<file path="config.mk">
export PLATFORM = ihp-sg13g2
export DESIGN_NAME = divider32
export DESIGN_NICKNAME = d
export VERILOG_FILES = /design/src/rtl/divider32.sv
export SDC_FILE = /design/constraint.sdc
export NUM_CORES = 1
export LEC_CHECK = 0
export BUFFER_PORTS_ARGS = -buffer_cell sg13g2_buf_2
export CELL_PAD_IN_SITES_DETAIL_PLACEMENT = 0
export CELL_PAD_IN_SITES_GLOBAL_PLACEMENT = 1
export CORE_MARGIN = 20
export CORE_UTILIZATION = 35
export DETAILED_ROUTE_END_ITERATION = 10
export PLACE_DENSITY = 0.68
export SLEW_MARGIN = 30
export SYNTH_ARGS = -nofsm -noshare
export SYNTH_HDL_FRONTEND = slang
export SYNTH_SLANG_ARGS = --single-unit
</file>
<file path="constraint.sdc">
create_clock -name clk -period 3.93 [get_ports clk]
set_input_delay 0.393 -clock clk [delete_from_list [all_inputs] [get_ports clk]]
set_output_delay 0.393 -clock clk [all_outputs]
set_load 0.005 [all_outputs]
</file>
<file path="src/rtl/divider32.sv">
`default_nettype none
// +----------------------------------------------------------------------------+
// | Module      : divider32                                                    |
// | Description : Multi-cycle restoring divider (one quotient bit per clock).  |
// |               Define DIV_SIGNED_EN for two's-complement operands.          |
// | Revision    : 1.0  initial release                                         |
// +----------------------------------------------------------------------------+
module divider32 #(
    parameter int width = 32
) (
    input  logic             clk,
    input  logic             rst,
    input  logic             start,
    input  logic [width-1:0] A,
    input  logic [width-1:0] B,
    output logic [width-1:0] Q,
    output logic [width-1:0] R,
    output logic             busy,
    output logic             done,
    output logic             DZ,
    output logic             O
);

    localparam int               c_CW     = (width > 1) ? $clog2(width) : 1;
    localparam logic [1:0]       c_IDLE   = 2'd0;
    localparam logic [1:0]       c_CALC   = 2'd1;
    localparam logic [1:0]       c_DONE   = 2'd2;
    localparam logic [width-1:0] c_MINNEG = {1'b1, {(width-1){1'b0}}};

    logic [1:0]       r_state;
    logic [1:0]       w_state_nxt;
    logic [c_CW-1:0]  r_cnt;
    logic [width-1:0] r_rem;
    logic [width-1:0] r_dvd;
    logic [width-1:0] r_dvs;
    logic             r_qneg;
    logic             r_rneg;
    logic             r_ovf;
    logic [width-1:0] r_q;
    logic [width-1:0] r_r;
    logic             r_busy;
    logic             r_done;
    logic             r_dz;
    logic             r_o;

    logic             w_accept;
    logic             w_dz;
    logic             w_a_neg;
    logic             w_b_neg;
    logic             w_ovf;
    logic [width-1:0] w_a_mag;
    logic [width-1:0] w_b_mag;
    logic [width:0]   w_shift;
    logic [width:0]   w_sub;
    logic             w_geq;
    logic [width-1:0] w_rem_nxt;
    logic [width-1:0] w_dvd_nxt;
    logic [width-1:0] w_q_fix;
    logic [width-1:0] w_r_fix;

    assign w_accept = (r_state == c_IDLE) && start;
    assign w_dz     = (B == '0);

    always_comb begin
        w_state_nxt = r_state;
        case (r_state)
            c_IDLE:  if (start) w_state_nxt = w_dz ? c_DONE : c_CALC;
            c_CALC:  if (r_cnt == '0) w_state_nxt = c_DONE;
            c_DONE:  w_state_nxt = c_IDLE;
            default: w_state_nxt = c_IDLE;
        endcase
    end

    always_ff @(posedge clk or posedge rst) begin
        if (rst) r_state <= c_IDLE;
        else     r_state <= w_state_nxt;
    end

    // Operands are reduced to magnitudes up front so the core stays unsigned.
    always_comb begin
`ifdef DIV_SIGNED_EN
        w_a_neg = A[width-1];
        w_b_neg = B[width-1];
        w_a_mag = w_a_neg ? -A : A;
        w_b_mag = w_b_neg ? -B : B;
        w_ovf   = (A == c_MINNEG) && (B == '1);
`else
        w_a_neg = 1'b0;
        w_b_neg = 1'b0;
        w_a_mag = A;
        w_b_mag = B;
        w_ovf   = 1'b0;
`endif
    end

    // Bit 'width' of the subtraction is the borrow: shift < 2*divisor always holds.
    always_comb begin
        w_shift   = {r_rem, r_dvd[width-1]};
        w_sub     = w_shift - {1'b0, r_dvs};
        w_geq     = ~w_sub[width];
        w_rem_nxt = w_geq ? w_sub[width-1:0] : w_shift[width-1:0];
        w_dvd_nxt = {r_dvd[width-2:0], w_geq};
        w_q_fix   = r_qneg ? -w_dvd_nxt : w_dvd_nxt;
        w_r_fix   = r_rneg ? -w_rem_nxt : w_rem_nxt;
    end

    always_ff @(posedge clk or posedge rst) begin
        if (rst) begin
            r_cnt  <= '0;
            r_rem  <= '0;
            r_dvd  <= '0;
            r_dvs  <= '0;
            r_qneg <= 1'b0;
            r_rneg <= 1'b0;
            r_ovf  <= 1'b0;
            r_q    <= '0;
            r_r    <= '0;
            r_busy <= 1'b0;
            r_done <= 1'b0;
            r_dz   <= 1'b0;
            r_o    <= 1'b0;
        end else begin
            r_busy <= (w_state_nxt != c_IDLE);
            r_done <= (w_state_nxt == c_DONE);
            if (w_accept) begin
                r_rem  <= '0;
                r_dvd  <= w_a_mag;
                r_dvs  <= w_b_mag;
                r_cnt  <= c_CW'(width - 1);
                r_qneg <= w_a_neg ^ w_b_neg;
                r_rneg <= w_a_neg;
                r_ovf  <= w_ovf;
                if (w_dz) begin
                    r_q  <= '1;
                    r_r  <= A;
                    r_dz <= 1'b1;
                    r_o  <= 1'b0;
                end
            end else if (r_state == c_CALC) begin
                r_rem <= w_rem_nxt;
                r_dvd <= w_dvd_nxt;
                if (r_cnt == '0) begin
                    r_q  <= w_q_fix;
                    r_r  <= w_r_fix;
                    r_dz <= 1'b0;
                    r_o  <= r_ovf;
                end else begin
                    r_cnt <= r_cnt - c_CW'(1);
                end
            end
        end
    end

    assign Q    = r_q;
    assign R    = r_r;
    assign busy = r_busy;
    assign done = r_done;
    assign DZ   = r_dz;
    assign O    = r_o;

endmodule
`default_nettype wire

</file>
# ---- Yosys cells after proc, flatten, opt, wreduce, memory -nomap -nowiden
# Cells that the tools add are included.
dict set report word_totals {
  in_bits 67
  out_inout_bits 68
  ff_bits 171
  elab_cells 53
}
dict set report classes {
  muxes 26
  addsub 2
  n_bitwise 1
  eq_ne 4
  n_reduce_logical 9
}
# operator count
set op_table {}
lappend op_table {{32-bit two-way mux} 13}
lappend op_table {{33-bit by 32-bit subtractor with 33-bit output} 1}
lappend op_table {{32-bit zero test} 1}
lappend op_table {{5-bit two-way mux} 3}
lappend op_table {{1-bit two-way mux} 6}
lappend op_table {{2-bit two-way mux} 3}
lappend op_table {{2-bit nonzero test} 3}
lappend op_table {{5-bit zero test} 1}
lappend op_table {{5-bit by 1-bit subtractor with 5-bit output, second input constant} 1}
lappend op_table {{2-bit one-hot mux with 2 select lines} 1}
lappend op_table {{3-bit AND reduction} 1}
lappend op_table {{2-bit by 1-bit == test with 1-bit output, second input constant} 1}
lappend op_table {{2-bit == test, second input constant} 1}
lappend op_table {{2-bit zero test} 1}
lappend op_table {{2-bit by 1-bit inequality test with 1-bit output, second input constant} 1}
lappend op_table {{2-bit inequality test, second input constant} 1}
lappend op_table {{2-bit AND reduction} 1}
lappend op_table {{1-bit logical AND} 1}
lappend op_table {{1-bit NOT} 1}

# ---- Logic depth before layout (Yosys ltp)
# Gate-level depths: netlist of run 1.
dict set report depth {
  ltp_word 5
  mapped_depth 20
  depth_no_buf 14
}

# ---- Least setup slack after synthesis of run 1
# OpenSTA, ideal clock, no wires.
dict set report synth_timing {
  path_type {register to register}
  from {register r_rem[9]}
  to {register r_r[12], in the netlist R[12]}
  arrival_ns 2.071
  setup_time_ns 0.138
  synth_period_minus_slack_ns 2.209
  path_stages_with_launch 20
  slack_ns 1.721
  required_time_ns 3.792
  n_path_buf 5
  cell_sequence {dfrbpq_1 buf_8 xnor2_1 nand4_1 nor3_1 and2_1 a21o_1 buf_4 a22oi_1 buf_8 a21oi_2 o21ai_1 a221oi_1 or3_2 buf_2 and2_1 buf_8 nand3_1 xor2_1 a221oi_1}
}
dict set report synth_via {
  elab_chain_cells 5
}
# item line_no
set synth_rtl {}
lappend synth_rtl {{start, declared} 33} ;# logic [width-1:0] r_rem;
lappend synth_rtl {{start signal, assigned} 140} ;# r_rem <= w_rem_nxt;
lappend synth_rtl {{33-bit by 32-bit subtractor with 33-bit output} 99} ;# w_sub = w_shift - {1'b0, r_dvs};
lappend synth_rtl {{32-bit two-way mux} 101} ;# w_rem_nxt = w_geq ? w_sub[width-1:0] : w_shift[width-1:0];
lappend synth_rtl {{32-bit two-way mux} 142} ;# if (r_cnt == '0) begin
lappend synth_rtl {{32-bit two-way mux} 139} ;# end else if (r_state == c_CALC) begin
lappend synth_rtl {{32-bit two-way mux} 125} ;# if (w_accept) begin
lappend synth_rtl {{end signal, assigned} 144} ;# r_r <= w_r_fix;
lappend synth_rtl {{end, declared} 40} ;# logic [width-1:0] r_r;
# No other way between the ends. The select of a mux whose other input is x is not followed.
# A chain may end at the register's enable or synchronous reset.

# ---- Final worst setup path of run 1
dict set report layout_timing {
  from {register r_dvs[0]}
  to {register r_r[8], in the netlist R[8]}
}
dict set report layout_via {
  elab_chain_cells 5
}
# item line_no
set layout_rtl {}
lappend layout_rtl {{start, declared} 35} ;# logic [width-1:0] r_dvs;
lappend layout_rtl {{start signal, assigned} 128} ;# r_dvs <= w_b_mag;
lappend layout_rtl {{33-bit by 32-bit subtractor with 33-bit output} 99}
lappend layout_rtl {{32-bit two-way mux} 101}
lappend layout_rtl {{32-bit two-way mux} 142}
lappend layout_rtl {{32-bit two-way mux} 139}
lappend layout_rtl {{32-bit two-way mux} 125}
# No other way between the ends. The select of a mux whose other input is x is not followed.

==> results summary, run 1 <==
The flow ran to the end, but the final reports show violations. The final reports fail on fanout limit. The class of the tightest hold or removal check is in -> reg. The worst-case IR drop observed on VDD is 7.37 mV. Along the worst path, the maximum fanout reaches 8. The number of max-cap violations is 0. The number of max-fanout violations in the final report was 1. The normalized max-slew margin is 87.2%. The number of buffers added on ports is between 100 and 150. The core area is 45900 sq um. The transition time at the pin with the least slew margin is about 320 ps. The worst setup path is launched from a flip-flop. The buffer count from post-CTS setup fixing is 0. 0 antenna diodes ended up in the layout. The area added between synthesis and finish came out at 16.7%.

The total count of hold-check failures in the final report is 0. At the end of the flow, the number of nets in the layout was 1316. The mapped netlist covers 16500 sq um.

The Metal2 routing resource usage after global routing is between 10% and 20%. Setup repair after global routing left no endpoint under its margin. The initial core utilization is 36.0%. The die is 257 um tall. For this design the ratio of total power to cell area is around 450 nW/um^2. The clock transition at the registers of the reported paths came out at 30 ps. Global routing finished with a remaining overflow of 0.

The number of design-rule violations left by the first detailed-router iteration came out at 266. Summed over all nets, the half-perimeter wirelength after detailed placement is 30.3 mm. The critical path goes through nor2b_2, a221oi_1, o21ai_1, nand2_2, a21o_1, a22oi_1, a21oi_2, o21ai_1, a221oi_1, o21ai_1, nand2_1, buf_1, nor2_1, xnor2_1, a221oi_1.

In this run the most used layer during global routing was Metal2. The number of antenna violations at the first check in global routing came out at 0. The H-tree was split into 5 levels. The final wirelength came out at 38.0 mm.

The Metal4 routing resource usage after global routing is 0%. Together, buffers and inverters on the worst path number 1. The number of max-slew violations in the final report came out at 0. The net count after synthesis came out at 1111. The number of distinct library cell variants in the gate-level netlist after synthesis is 35.

The pre-antenna-repair detailed-routing pass consisted of 4 iterations. The layout filler cell count came out at approximately 2900. The library cell used most frequently in the layout, excluding fill and tap cells, is sg13g2_o21ai_1. The routability-driven placement congestion ratio came out at between 0.5 and 0.6. Adding up every negative setup slack in the final design gives 0 ps. The kind of critical path is reg -> reg. The number of global-route vias before repair is 8044. At the worst endpoint, the arrival time is 3160 ps.

Averaged over all synthesized cells, the footprint is 15.8 sq um. The buffer cell driving the clock tree root is sg13g2_buf_8. The floorplan die width came out at ~260 um. The post-synthesis instance total is around 1000. In the finished design, the share of the clock period the worst path needs comes to around 75%. Gates resized during post-CTS repair numbered 0.

Detailed routing inserted a total of 7614 vias. The clock tree from TritonCTS is built. For this floorplan the total number of well-tap instances is 0. The remaining routing DRC violations came out at 0. The standard cell with the maximum stage delay on the critical path is sg13g2_nand2_1.

The largest net degree at the start of global routing came out at 17. The leakage power figure came out at between 1500 and 2000 nW. For this design the top-level I/O count stands at 135. The worst clock skew came out at between 9 and 10 ps.

The final period demand of the worst path came out at a little under 3000 ps. The overall global routing resource usage came out at 7.56%. For the worst-skew pair, the clock arrives at the later sink with an insertion delay of around 380 ps. The global-route wire length before repair came out at 57.0 mm. The share of post-route cells with drive strength above 1 is 16.2%. The routing usage on Metal3 came out at 12.4%. Counting flops and latches in the post-synthesis netlist gives 169. STA classifies the critical path endpoint as a flip-flop. The core utilization of the finished layout came out at a little over two fifths. The total die area came out at 66200 sq um. The standard-cell row count came out at 56. The count of synthesis-stage warnings from yosys is 1.

The total of hold buffers inserted after clock tree synthesis is 0. Timing would allow up to 341 MHz. The maximum root-to-sink buffer count came out at 3. The clock sink count is 169. The critical path's largest stage delay is 320 ps. In the layout the commonest cells are sg13g2_o21ai_1, sg13g2_dfrbpq_1, sg13g2_buf_2. The count of nets left with antenna violations once routing finished came out at 0. The portion of the post-synthesis area used by sequential elements is between 50 and 60%. Setup violations remaining at the end of the flow were counted as 0. Dividing the detail-routed wire length by the instance count gives 30.3 um. The worst hold slack across all endpoints came out at 189 ps.

In the routed layout, each cell is associated on average with a via count of 6.06. The CTS buffer count is 49. The required time reported for the critical path endpoint came out at 4160 ps. The cell family with the largest share of critical-path delay is compound AO/OA/AOI/OAI gates.
==> where the power goes <==
part           internal, mW  switching [mW]  total (mW)
clock network          1.21           0.581        1.80
registers              3.45           0.467        3.92
logic                  1.35            1.72        3.07
total                  6.01            2.76        8.78
==> kinds of logic after synthesis <==
group | synth area share, %
AO/OA/AOI/OAI | 17.9
buffers and inverters | 6.61
AND/OR/NAND/NOR | 17.2
XOR/XNOR | 5.62
flip-flops | 50.1
other | 0.0439
multiplexers | 2.53
==> synth_stat cells <==
library cell | count | area (sq um)
sg13g2_inv_1 | 69 | 376
sg13g2_nor2b_2 | 3 | 38.1
sg13g2_a21oi_1 | 72 | 653
sg13g2_or3_1 | 4 | 50.8
sg13g2_or2_1 | 20 | 181
sg13g2_nand3_1 | 14 | 127
sg13g2_nand4_1 | 6 | 65.3
sg13g2_a21oi_2 | 1 | 14.5
sg13g2_xnor2_1 | 44 | 639
sg13g2_a21o_1 | 13 | 165
sg13g2_a221oi_1 | 15 | 218
sg13g2_a22oi_1 | 12 | 130
sg13g2_nand2b_1 | 24 | 218
sg13g2_xor2_1 | 20 | 290
sg13g2_mux2_1 | 22 | 399
sg13g2_and2_1 | 33 | 299
sg13g2_nor2_1 | 43 | 312
sg13g2_nor3_1 | 19 | 172
sg13g2_nand2_2 | 1 | 10.9
sg13g2_dfrbpq_1 | 169 | 8280
sg13g2_buf_8 | 7 | 165
sg13g2_buf_4 | 3 | 43.5
sg13g2_buf_1 | 59 | 428
sg13g2_nor4_1 | 14 | 152
sg13g2_o21ai_1 | 196 | 1780
sg13g2_nand3b_1 | 3 | 38.1
sg13g2_nor2b_1 | 20 | 181
sg13g2_nor2_2 | 14 | 152
sg13g2_nand2_1 | 108 | 784
sg13g2_buf_2 | 9 | 81.6
sg13g2_or3_2 | 1 | 14.5
sg13g2_or4_1 | 2 | 29.0
sg13g2_mux2_2 | 1 | 20.0
sg13g2_tielo | 1 | 7.26
sg13g2_and3_1 | 2 | 25.4
==> layer usage <==
layer | vias up | routed length (um) | share of wire (%)
Metal2 | 3490 | 20300 | 53
Metal3 | 54 | 17400 | 46
Metal4 | 2 | 280 | 0.74
Metal5 | - | 44 | 0.12
Metal1 | 4068 | - | -
==> sequential cells by signal, summed over array words and instances, names as in the netlist <==
signal	flops
busy	1
Q	32
r_cnt	5
r_dvd	32
done	1
DZ	1
r_dvs	32
r_rem	32
R	32
r_state	1
==> metrics by stage <==
stage	cells	instance area (sq um)	total power, mW	worst slack [ps]
floorplan	1044	16500	6.21	456
global placement	1198	17700	6.99	1070
detailed placement	1198	17700	7.00	966
CTS	1256	19300	8.83	966
global route	1256	19300	9.33	672
finish	1256	19300	8.78	1000
==> worst reg2reg max path, delay by kind of cell, from the launching register on <==
family	cells	stage delay, ps
AOI/OAI and AO/OA	9	1550
DFF	1	210
xor gates and xnor gates	1	100
buffers and inverters	1	240
and+or+nand+nor	4	700
==> path summary, 6_finish.rpt <==
kind / start / slack, ps / endpoint / cells past startpoint
max in group asynchronous: rst / 2560 / R[20] / 6
worst max register to register: r_dvs[0] / 1000 / R[8] / 15
worst max-delay path: r_dvs[0] / 1000 / R[8] / 15
worst min-delay path: B[10] / 190 / r_dvs[10] / 3
worst min register to register: r_rem[30] / 290 / r_rem[30] / 2
min in group asynchronous: rst / 520 / r_dvd[8] / 3
==> layout make-up <==
class                   instances  area (sq um)  share of cell area (%)
tie cells                       1          7.26                  0.0376
inverters                      69           376                    1.95
repair buffers                232          1930                    9.97
clock buffers                  49          1500                    7.79
flip-flops and latches        169          8280                    42.9
multi-input cells             727          7160                    37.1
clock inverters                 9          49.0                   0.254
No activity file was read; power rests on OpenSTA's default activity.
==> run 2, diff against run 1 <==
Settings changed: PLACE_DENSITY 0.68 to 0.7.
Clock period 3.93 ns to 2.6 ns, I/O delays scaled along.
==> run 2 against run 1 <==
The run still ends with fanout limit unresolved; core utilization increased by 0.90 points; global-route usage increased by 0.12 points; worst hold slack got worse by 140 ps; routed wire length increased by 0.82%; via count increased by 3.5%; sequential power increased by 51%; register-to-register slack got worse by 820 ps; flip-flop and latch count unchanged; critical path type unchanged; critical endpoint is now R[9]; highest routed layer is now Metal4.
==> results summary, run 2 (synthesized netlist as in run 1, its figures left out) <==
The run finished, with violations left. The final reports fail on fanout limit. The worst setup path is captured at a flip-flop. The share of total power dissipated in the clock network is approximately a fifth. TritonCTS built the clock tree. The number of non-filler instances in the completed layout is 1293. The transition time at the pin with the least slew margin came out at 366 ps.

Setup violations remaining at the end of the flow were counted as 0. The leakage power figure is 1760 nW. The Metal4 routing resource usage after global routing is 0%. The power density normalized to cell area came out at 687 nW/um^2. Once layout is complete, the utilization of the core stands at between 40% and 50%. The worst voltage drop across the vdd grid is 11.4 mV. The tool flagged a number of max-cap violations equal to 0. STA puts the critical path data arrival time at 2670 ps. The number of vias per cell after detailed routing is a little over 6. The cell type with the highest occurrence count on the critical path is sg13g2_o21ai_1. The most frequent standard cell in the layout excluding fill and tap cells is sg13g2_o21ai_1. The clock transition at the registers of the reported paths came out at 30 ps.

In this run the cell area measured after placement is ~18000 sq um. For the worst-skew pair, the clock arrives at the later sink with an insertion delay of 380 ps. By startpoint and endpoint, the worst setup path is classified as reg -> reg. The number of max-slew violations in the final report is 0. The number of well taps is 0. The buffer cell driving the clock tree root is sg13g2_buf_8.

The cell total after placement is between 1000 and 1500. The part of the total power dissipated in sequential elements came out at 43.8%. The share of power burned in combinational logic is between 30 and 40%. The layout filler cell count is 2809. For this run, the detailed router's first-pass iteration total came to 4. The global routing stage identified its most utilized layer as Metal2.

Once the floorplan was initialized, standard cells occupied 36.0% of the core. Of the total power, the share spent switching nets is about 31%. Counting the buffers created by CTS gives just under 50.

The final layout contains around 1400 nets. The routability-driven placement congestion ratio is 0.546. The Metal3 wire length came out at 17.2 mm. The area taken by flip-flops and latches came out at 8290 sq um. The worst setup slack after placement came out at 13.2 ps. The remaining routing DRC violations is 0.

The number of antenna violations at the first check in global routing came out at 0. The boundary pin count is 135. The class of the tightest hold or removal check is in -> reg.

Across all register-to-register paths, the minimum setup slack is 180 ps. The routed length per placed instance is just under 30 um. The startpoint identified for the worst register-to-register timing path is r_dvs[1]. The count of buffers added on input and output ports is 133. The critical path goes through nand2b_1, a221oi_1, o21ai_1, nand2_2, a21o_1, a22oi_1, a21oi_2, o21ai_1, a221oi_1, or3_2, buf_1, and2_2, buf_2, o21ai_1, xor2_1, a21oi_1. The routed layout has 7878 vias.

The start point of the worst min-delay path is B[3]. The post-route cell area is 19700 sq um. The largest net degree at the start of global routing is 17. Summed over all layers, the global routing overflow is 0. The core area came out at 45900 sq um. The Metal2 routing resource usage after global routing came out at 18.8%. The design draws between 10 and 15 mW. The top cell types in the final layout, fill and taps aside, are sg13g2_o21ai_1, sg13g2_dfrbpq_1, sg13g2_buf_2. The worst setup slack after layout came out at about 180 ps.

The floorplan step set the die height to 257 um. The worst hold path terminates at r_dvs[3]. In this run the horizontal extent of the chip is 257 um. The count of inserted antenna diode cells is 0. The maximum frequency from static timing analysis came out at 413 MHz. On the critical path, the stage with the largest delay is an instance of sg13g2_a221oi_1. The number of cells on the worst hold path came out at 3. After the first detailed-routing iteration, the DRC count stood at around 370.

The total count of hold-check failures in the final report is 0. The worst path in the final design needs a cycle of 2420 ps, including I/O delays and setup. The number of max-fanout violations in the final report came out at 1.

Once detailed placement completed, the half-perimeter wirelength came to about 31 mm. The normalized max-slew margin came out at 85.4%. For this block, the routed nets add up to ~38 mm of wire. The share of post-route cells with drive strength above 1 came out at 18.3%. For the final database, setup skew stands at 17.3 ps.

The global-route wire length before repair is 58.0 mm. The H-tree depth reported by CTS is 5. The overall global routing resource usage came out at around 7.7%. The terminus of the critical flop-to-flop path is R[9]. Along the worst path, the maximum fanout reaches 8.

The area added between synthesis and finish is 19.2%. The number of nets with antenna violations after detailed routing is 0. The number of global-route vias before repair is ~8300. CTS saw about 170 sinks. Hold is met by 53.4 ps.

After detailed routing, the wire length on Metal2 is roughly 21 mm. The standard-cell row count came out at 56. The total negative slack is 0 ps.

In the detailed route, the total length drawn on Metal4 is around 560 um. Global routing consumed, on the Metal3 layer, between 10% and 20% of the routing resources. The internal power contribution came out at around 9.3 mW. The switching power total is 4.23 mW. The critical path's largest stage delay came out at 250 ps. The required time reported for the critical path endpoint is 2850 ps. The kind of start point of the critical path is a flip-flop. The worst register-to-register path has a depth of 16. The final critical path takes up 93.1% of the cycle. In the final layout, the multi-input gates occupy 7250 sq um. The total die area came out at between 60000 and 70000 sq um. The maximum root-to-sink buffer count came out at 3.
## run 2: cell count changes in the layout (fill, tap and decap cells not counted), sizes merged
cell | before | now
buf | 281 | 317
dlygate4sd3 | 0 | 1
## run 2: repair_timing
| action | CTS | global route |
|---|---|---|
| hold endpoints to repair | 0 | 1 |
| gates resized for setup | 0 | 27 |
| endpoints found under the setup margin | 0 | 58 |
| setup buffers | 0 | 20 |
| hold buffers | 0 | 1 |
## run 2: power by group through the flow
stage | registers (mW) | clock network [mW] | logic [mW]
floorplan | 5.62 | 0 | 3.75
global placement | 5.94 | 0 | 4.65
detailed placement | 5.95 | 0 | 4.69
CTS | 5.93 | 2.73 | 4.73
global route | 6.05 | 2.86 | 5.50
finish | 5.93 | 2.71 | 4.91
## run 2: cell type report
| type | instances | share of cell area [%] |
|---|---|---|
| repair buffers | 269 | 11.4 |
| tie cells | 1 | 0.0368 |
| flip-flops and latches | 169 | 42.0 |
| multi-input cells | 727 | 36.8 |
| clock inverters | 9 | 0.248 |
| clock buffers | 49 | 7.63 |
| inverters | 69 | 1.91 |
## run 2: how the worst max path moves through the flow
stage | startpoint | to | slack [ps]
4_1_cts | r_dvs[0] | R[7] | 0.3
6_report | r_dvs[1] | R[9] | 180
3_3_place_gp | r_dvs[0] | R[25] | 110
2_1_floorplan | r_rem[9] | R[12] | 390
3_5_place_dp | r_dvs[0] | R[7] | 10
5_1_grt | r_dvs[1] | r_rem[29] | -30
## run 2: critical path, delay by kind of cell, from the launching register on
kind	cells	cell delay (ps)
xor+xnor	1	170
buf+inv	2	190
flops	1	200
compound gates	9	1180
simple gates	4	550
## run 2: metal layers
layer | part of all wire [%] | vias to the layer above
Metal1 | - | 4147
Metal2 | 54 | 3633
Metal3 | 45 | 98
Metal4 | 1.5 | 0
Metal5 | 0 | -
==> run 3, diff against run 2 <==
Settings changed: CORE_ASPECT_RATIO from default to 1.5, CORE_UTILIZATION 35 to 42, PLACE_DENSITY 0.7 to 0.82, RECOVER_POWER from default to 50.
==> run 3 against run 2 <==
Critical endpoint is now R[4]; critical path depth unchanged; the run still ends with fanout limit unresolved; non-clock buffer count decreased by 15; clock power about the same.
==> results summary, run 3 (synthesized netlist as in run 1, its figures left out) <==
The latest clock arrival within the worst-skew pair is 380 ps. The final period demand of the worst path came out at 2450 ps. The layout filler cell count came out at 2275.

The leakage power figure is 1290 nW. The Metal3 wire length came out at about 16 mm. The maximum root-to-sink buffer count is 3. The H-tree depth reported by CTS came out at 5. After detailed routing, the average wire length per cell comes to 27.4 um. In this run the cell area measured after placement is 17800 sq um. The critical path is of the reg -> reg type.

The final wirelength came out at 35.0 mm. The initial core utilization came out at between 40 and 50%. The number of well taps is 0. The normalized max-slew margin is between 80% and 90%.

The clock transition at the registers of the reported paths is 30 ps. The total length of routed Metal4 wires came out at 1.22 mm. The number of buffers added on ports is about 130. The number of max-fanout violations in the final report was 1. The core utilization of the finished layout came out at around 51%.

The required time reported for the critical path endpoint is 2820 ps. The final period utilization came out at 94.1%. The core area came out at 38500 sq um. The count of nets after finishing came out at 1338. The largest fanout on the critical path came out at 8. Setup repair after global routing could not meet its margin everywhere. The number of global-route vias before repair is between 7000 and 8000. In the routed design, unresolved DRC markers number 0. Leaving out fill and tap cells, the most frequent cells in the layout are sg13g2_o21ai_1, sg13g2_dfrbpq_1, sg13g2_buf_1.

The number of max-cap violations came out at 0. The clock sink count is ~170. The floorplan die width is 202 um. The routability-driven placement congestion ratio came out at 0.540.

The final global-route overflow total came out at 0. The final reports fail on fanout limit. The global-route wire length before repair came out at 53.1 mm.

For this block, the initial DRC count from the detailed router was approximately 360. The most critical setup path has its startpoint at r_dvs[0]. The power density normalized to cell area is approximately 680 nW/um^2. The transition time at the pin with the least slew margin is 305 ps. The worst voltage drop across the vdd grid came out at 9.64 mV.

The boundary pin count came out at 135. Detailed placement finished with a half-perimeter wire length of between 20 and 30 mm. The worst setup path is launched from a flip-flop. The CTS buffer count is 49. The area added between synthesis and finish came out at 17.8%. The count of final setup violators came out at 0. For this run, the total global-route usage over all layers was measured as 8.03%. The critical path endpoint category is a flip-flop. Data arrives at the worst endpoint at 2670 ps. The number of vias per cell after detailed routing is 6.12. The share of post-route cells with drive strength above 1 is 13.6%.

For this block, wires on Metal2 add up to between 15 and 20 mm. The via count of the routed design is 7827. For the final database, setup skew stands at ~8.4 ps. The run finished, with violations left.

The number of antenna violations at the first check in global routing came out at 0. The most frequent standard cell in the layout excluding fill and tap cells is sg13g2_o21ai_1. TritonCTS built the clock tree. The worst register-to-register path begins at r_dvs[0].

The total count of hold-check failures in the final report is 0. The start point of the worst min-delay path is B[7]. In this run the clock root is driven by a sg13g2_buf_8. The largest net degree at the start of global routing came out at 17. In this run the remaining antenna-violating nets after routing total 0.

The post-route cell area came out at 19500 sq um. Row generation in the floorplan step produced 63 rows. The overall die height came out at approximately 280 um.

For this run, the top clock speed supported by timing is 409 MHz. The worst hold slack across all endpoints came out at between 50 and 60 ps. The first detailed-routing pass ran for 5 iterations. The die covers 57200 sq um. The number of max-slew violations in the final report came to 0. The count of inserted antenna diode cells is 0. The class of the tightest hold or removal check is in -> reg.
[run 3: power breakdown]
| part | internal [mW] | switching, mW |
|---|---|---|
| logic | 2.14 | 2.62 |
| registers | 5.22 | 0.674 |
| clock network | 1.83 | 0.854 |
[run 3: worst paths after layout]
check / endpoint / slack, ps / depth (start not counted)
max in group asynchronous: R[16] / 1490 / 5
min: r_dvs[7] / 60 / 3
min reg2reg: Q[19] / 290 / 2
max reg2reg: R[4] / 150 / 16
min in group asynchronous: r_rem[10] / 310 / 2
max: R[4] / 150 / 16
[run 3: per-stage QoR]
stage | power (mW) | instances | setup WS (ps) | TNS [ps]
finish | 13.3 | 1278 | 154 | 0
global route | 14.1 | 1278 | -18.6 | -27.4
CTS | 13.3 | 1264 | 23.7 | 0
detailed placement | 10.5 | 1206 | 5.12 | 0
global placement | 10.5 | 1205 | 120 | 0
floorplan | 9.37 | 1044 | 391 | 0
[run 3: cell type report]
| class | instances | area, sq um | area share [%] |
|---|---|---|---|
| repair buffers | 254 | 2040 | 10.5 |
| clock buffers | 49 | 1500 | 7.72 |
| inverters | 69 | 376 | 1.93 |
| clock inverters | 9 | 49.0 | 0.251 |
| tie cells | 1 | 7.26 | 0.0372 |
| multi-input cells | 727 | 7230 | 37.1 |
| flip-flops and latches | 169 | 8280 | 42.5 |
[run 3: per-layer routing]
metal	global-route usage, %	up-vias	part of all wire, %
Metal1	-	4113	-
Metal2	20.1	3548	52
Metal3	12.7	166	44
Metal4	0.200	0	3.5
Metal5	0	-	0
[run 3: worst max-delay path, cell delays in order (launching register included)]
cell	delay, ps
sg13g2_dfrbpq_1	200
sg13g2_nor2b_2	130
sg13g2_a221oi_1	120
sg13g2_o21ai_1	180
sg13g2_nand2_2	120
sg13g2_a21o_1	180
sg13g2_a22oi_1	140
sg13g2_a21oi_2	100
sg13g2_o21ai_1	130
sg13g2_a221oi_1	120
sg13g2_o21ai_1	210
sg13g2_nand2_2	100
sg13g2_buf_4	90
sg13g2_buf_4	100
sg13g2_nor2_2	70
sg13g2_xnor2_1	130
sg13g2_a221oi_1	180
[run 3: timing repair]
item	in CTS	in global routing
hold buffers	0	0
setup buffers	0	14
pin swaps	0	15
gates resized for setup	1	18
hold endpoints to repair	0	0
endpoints found under the setup margin	2	41
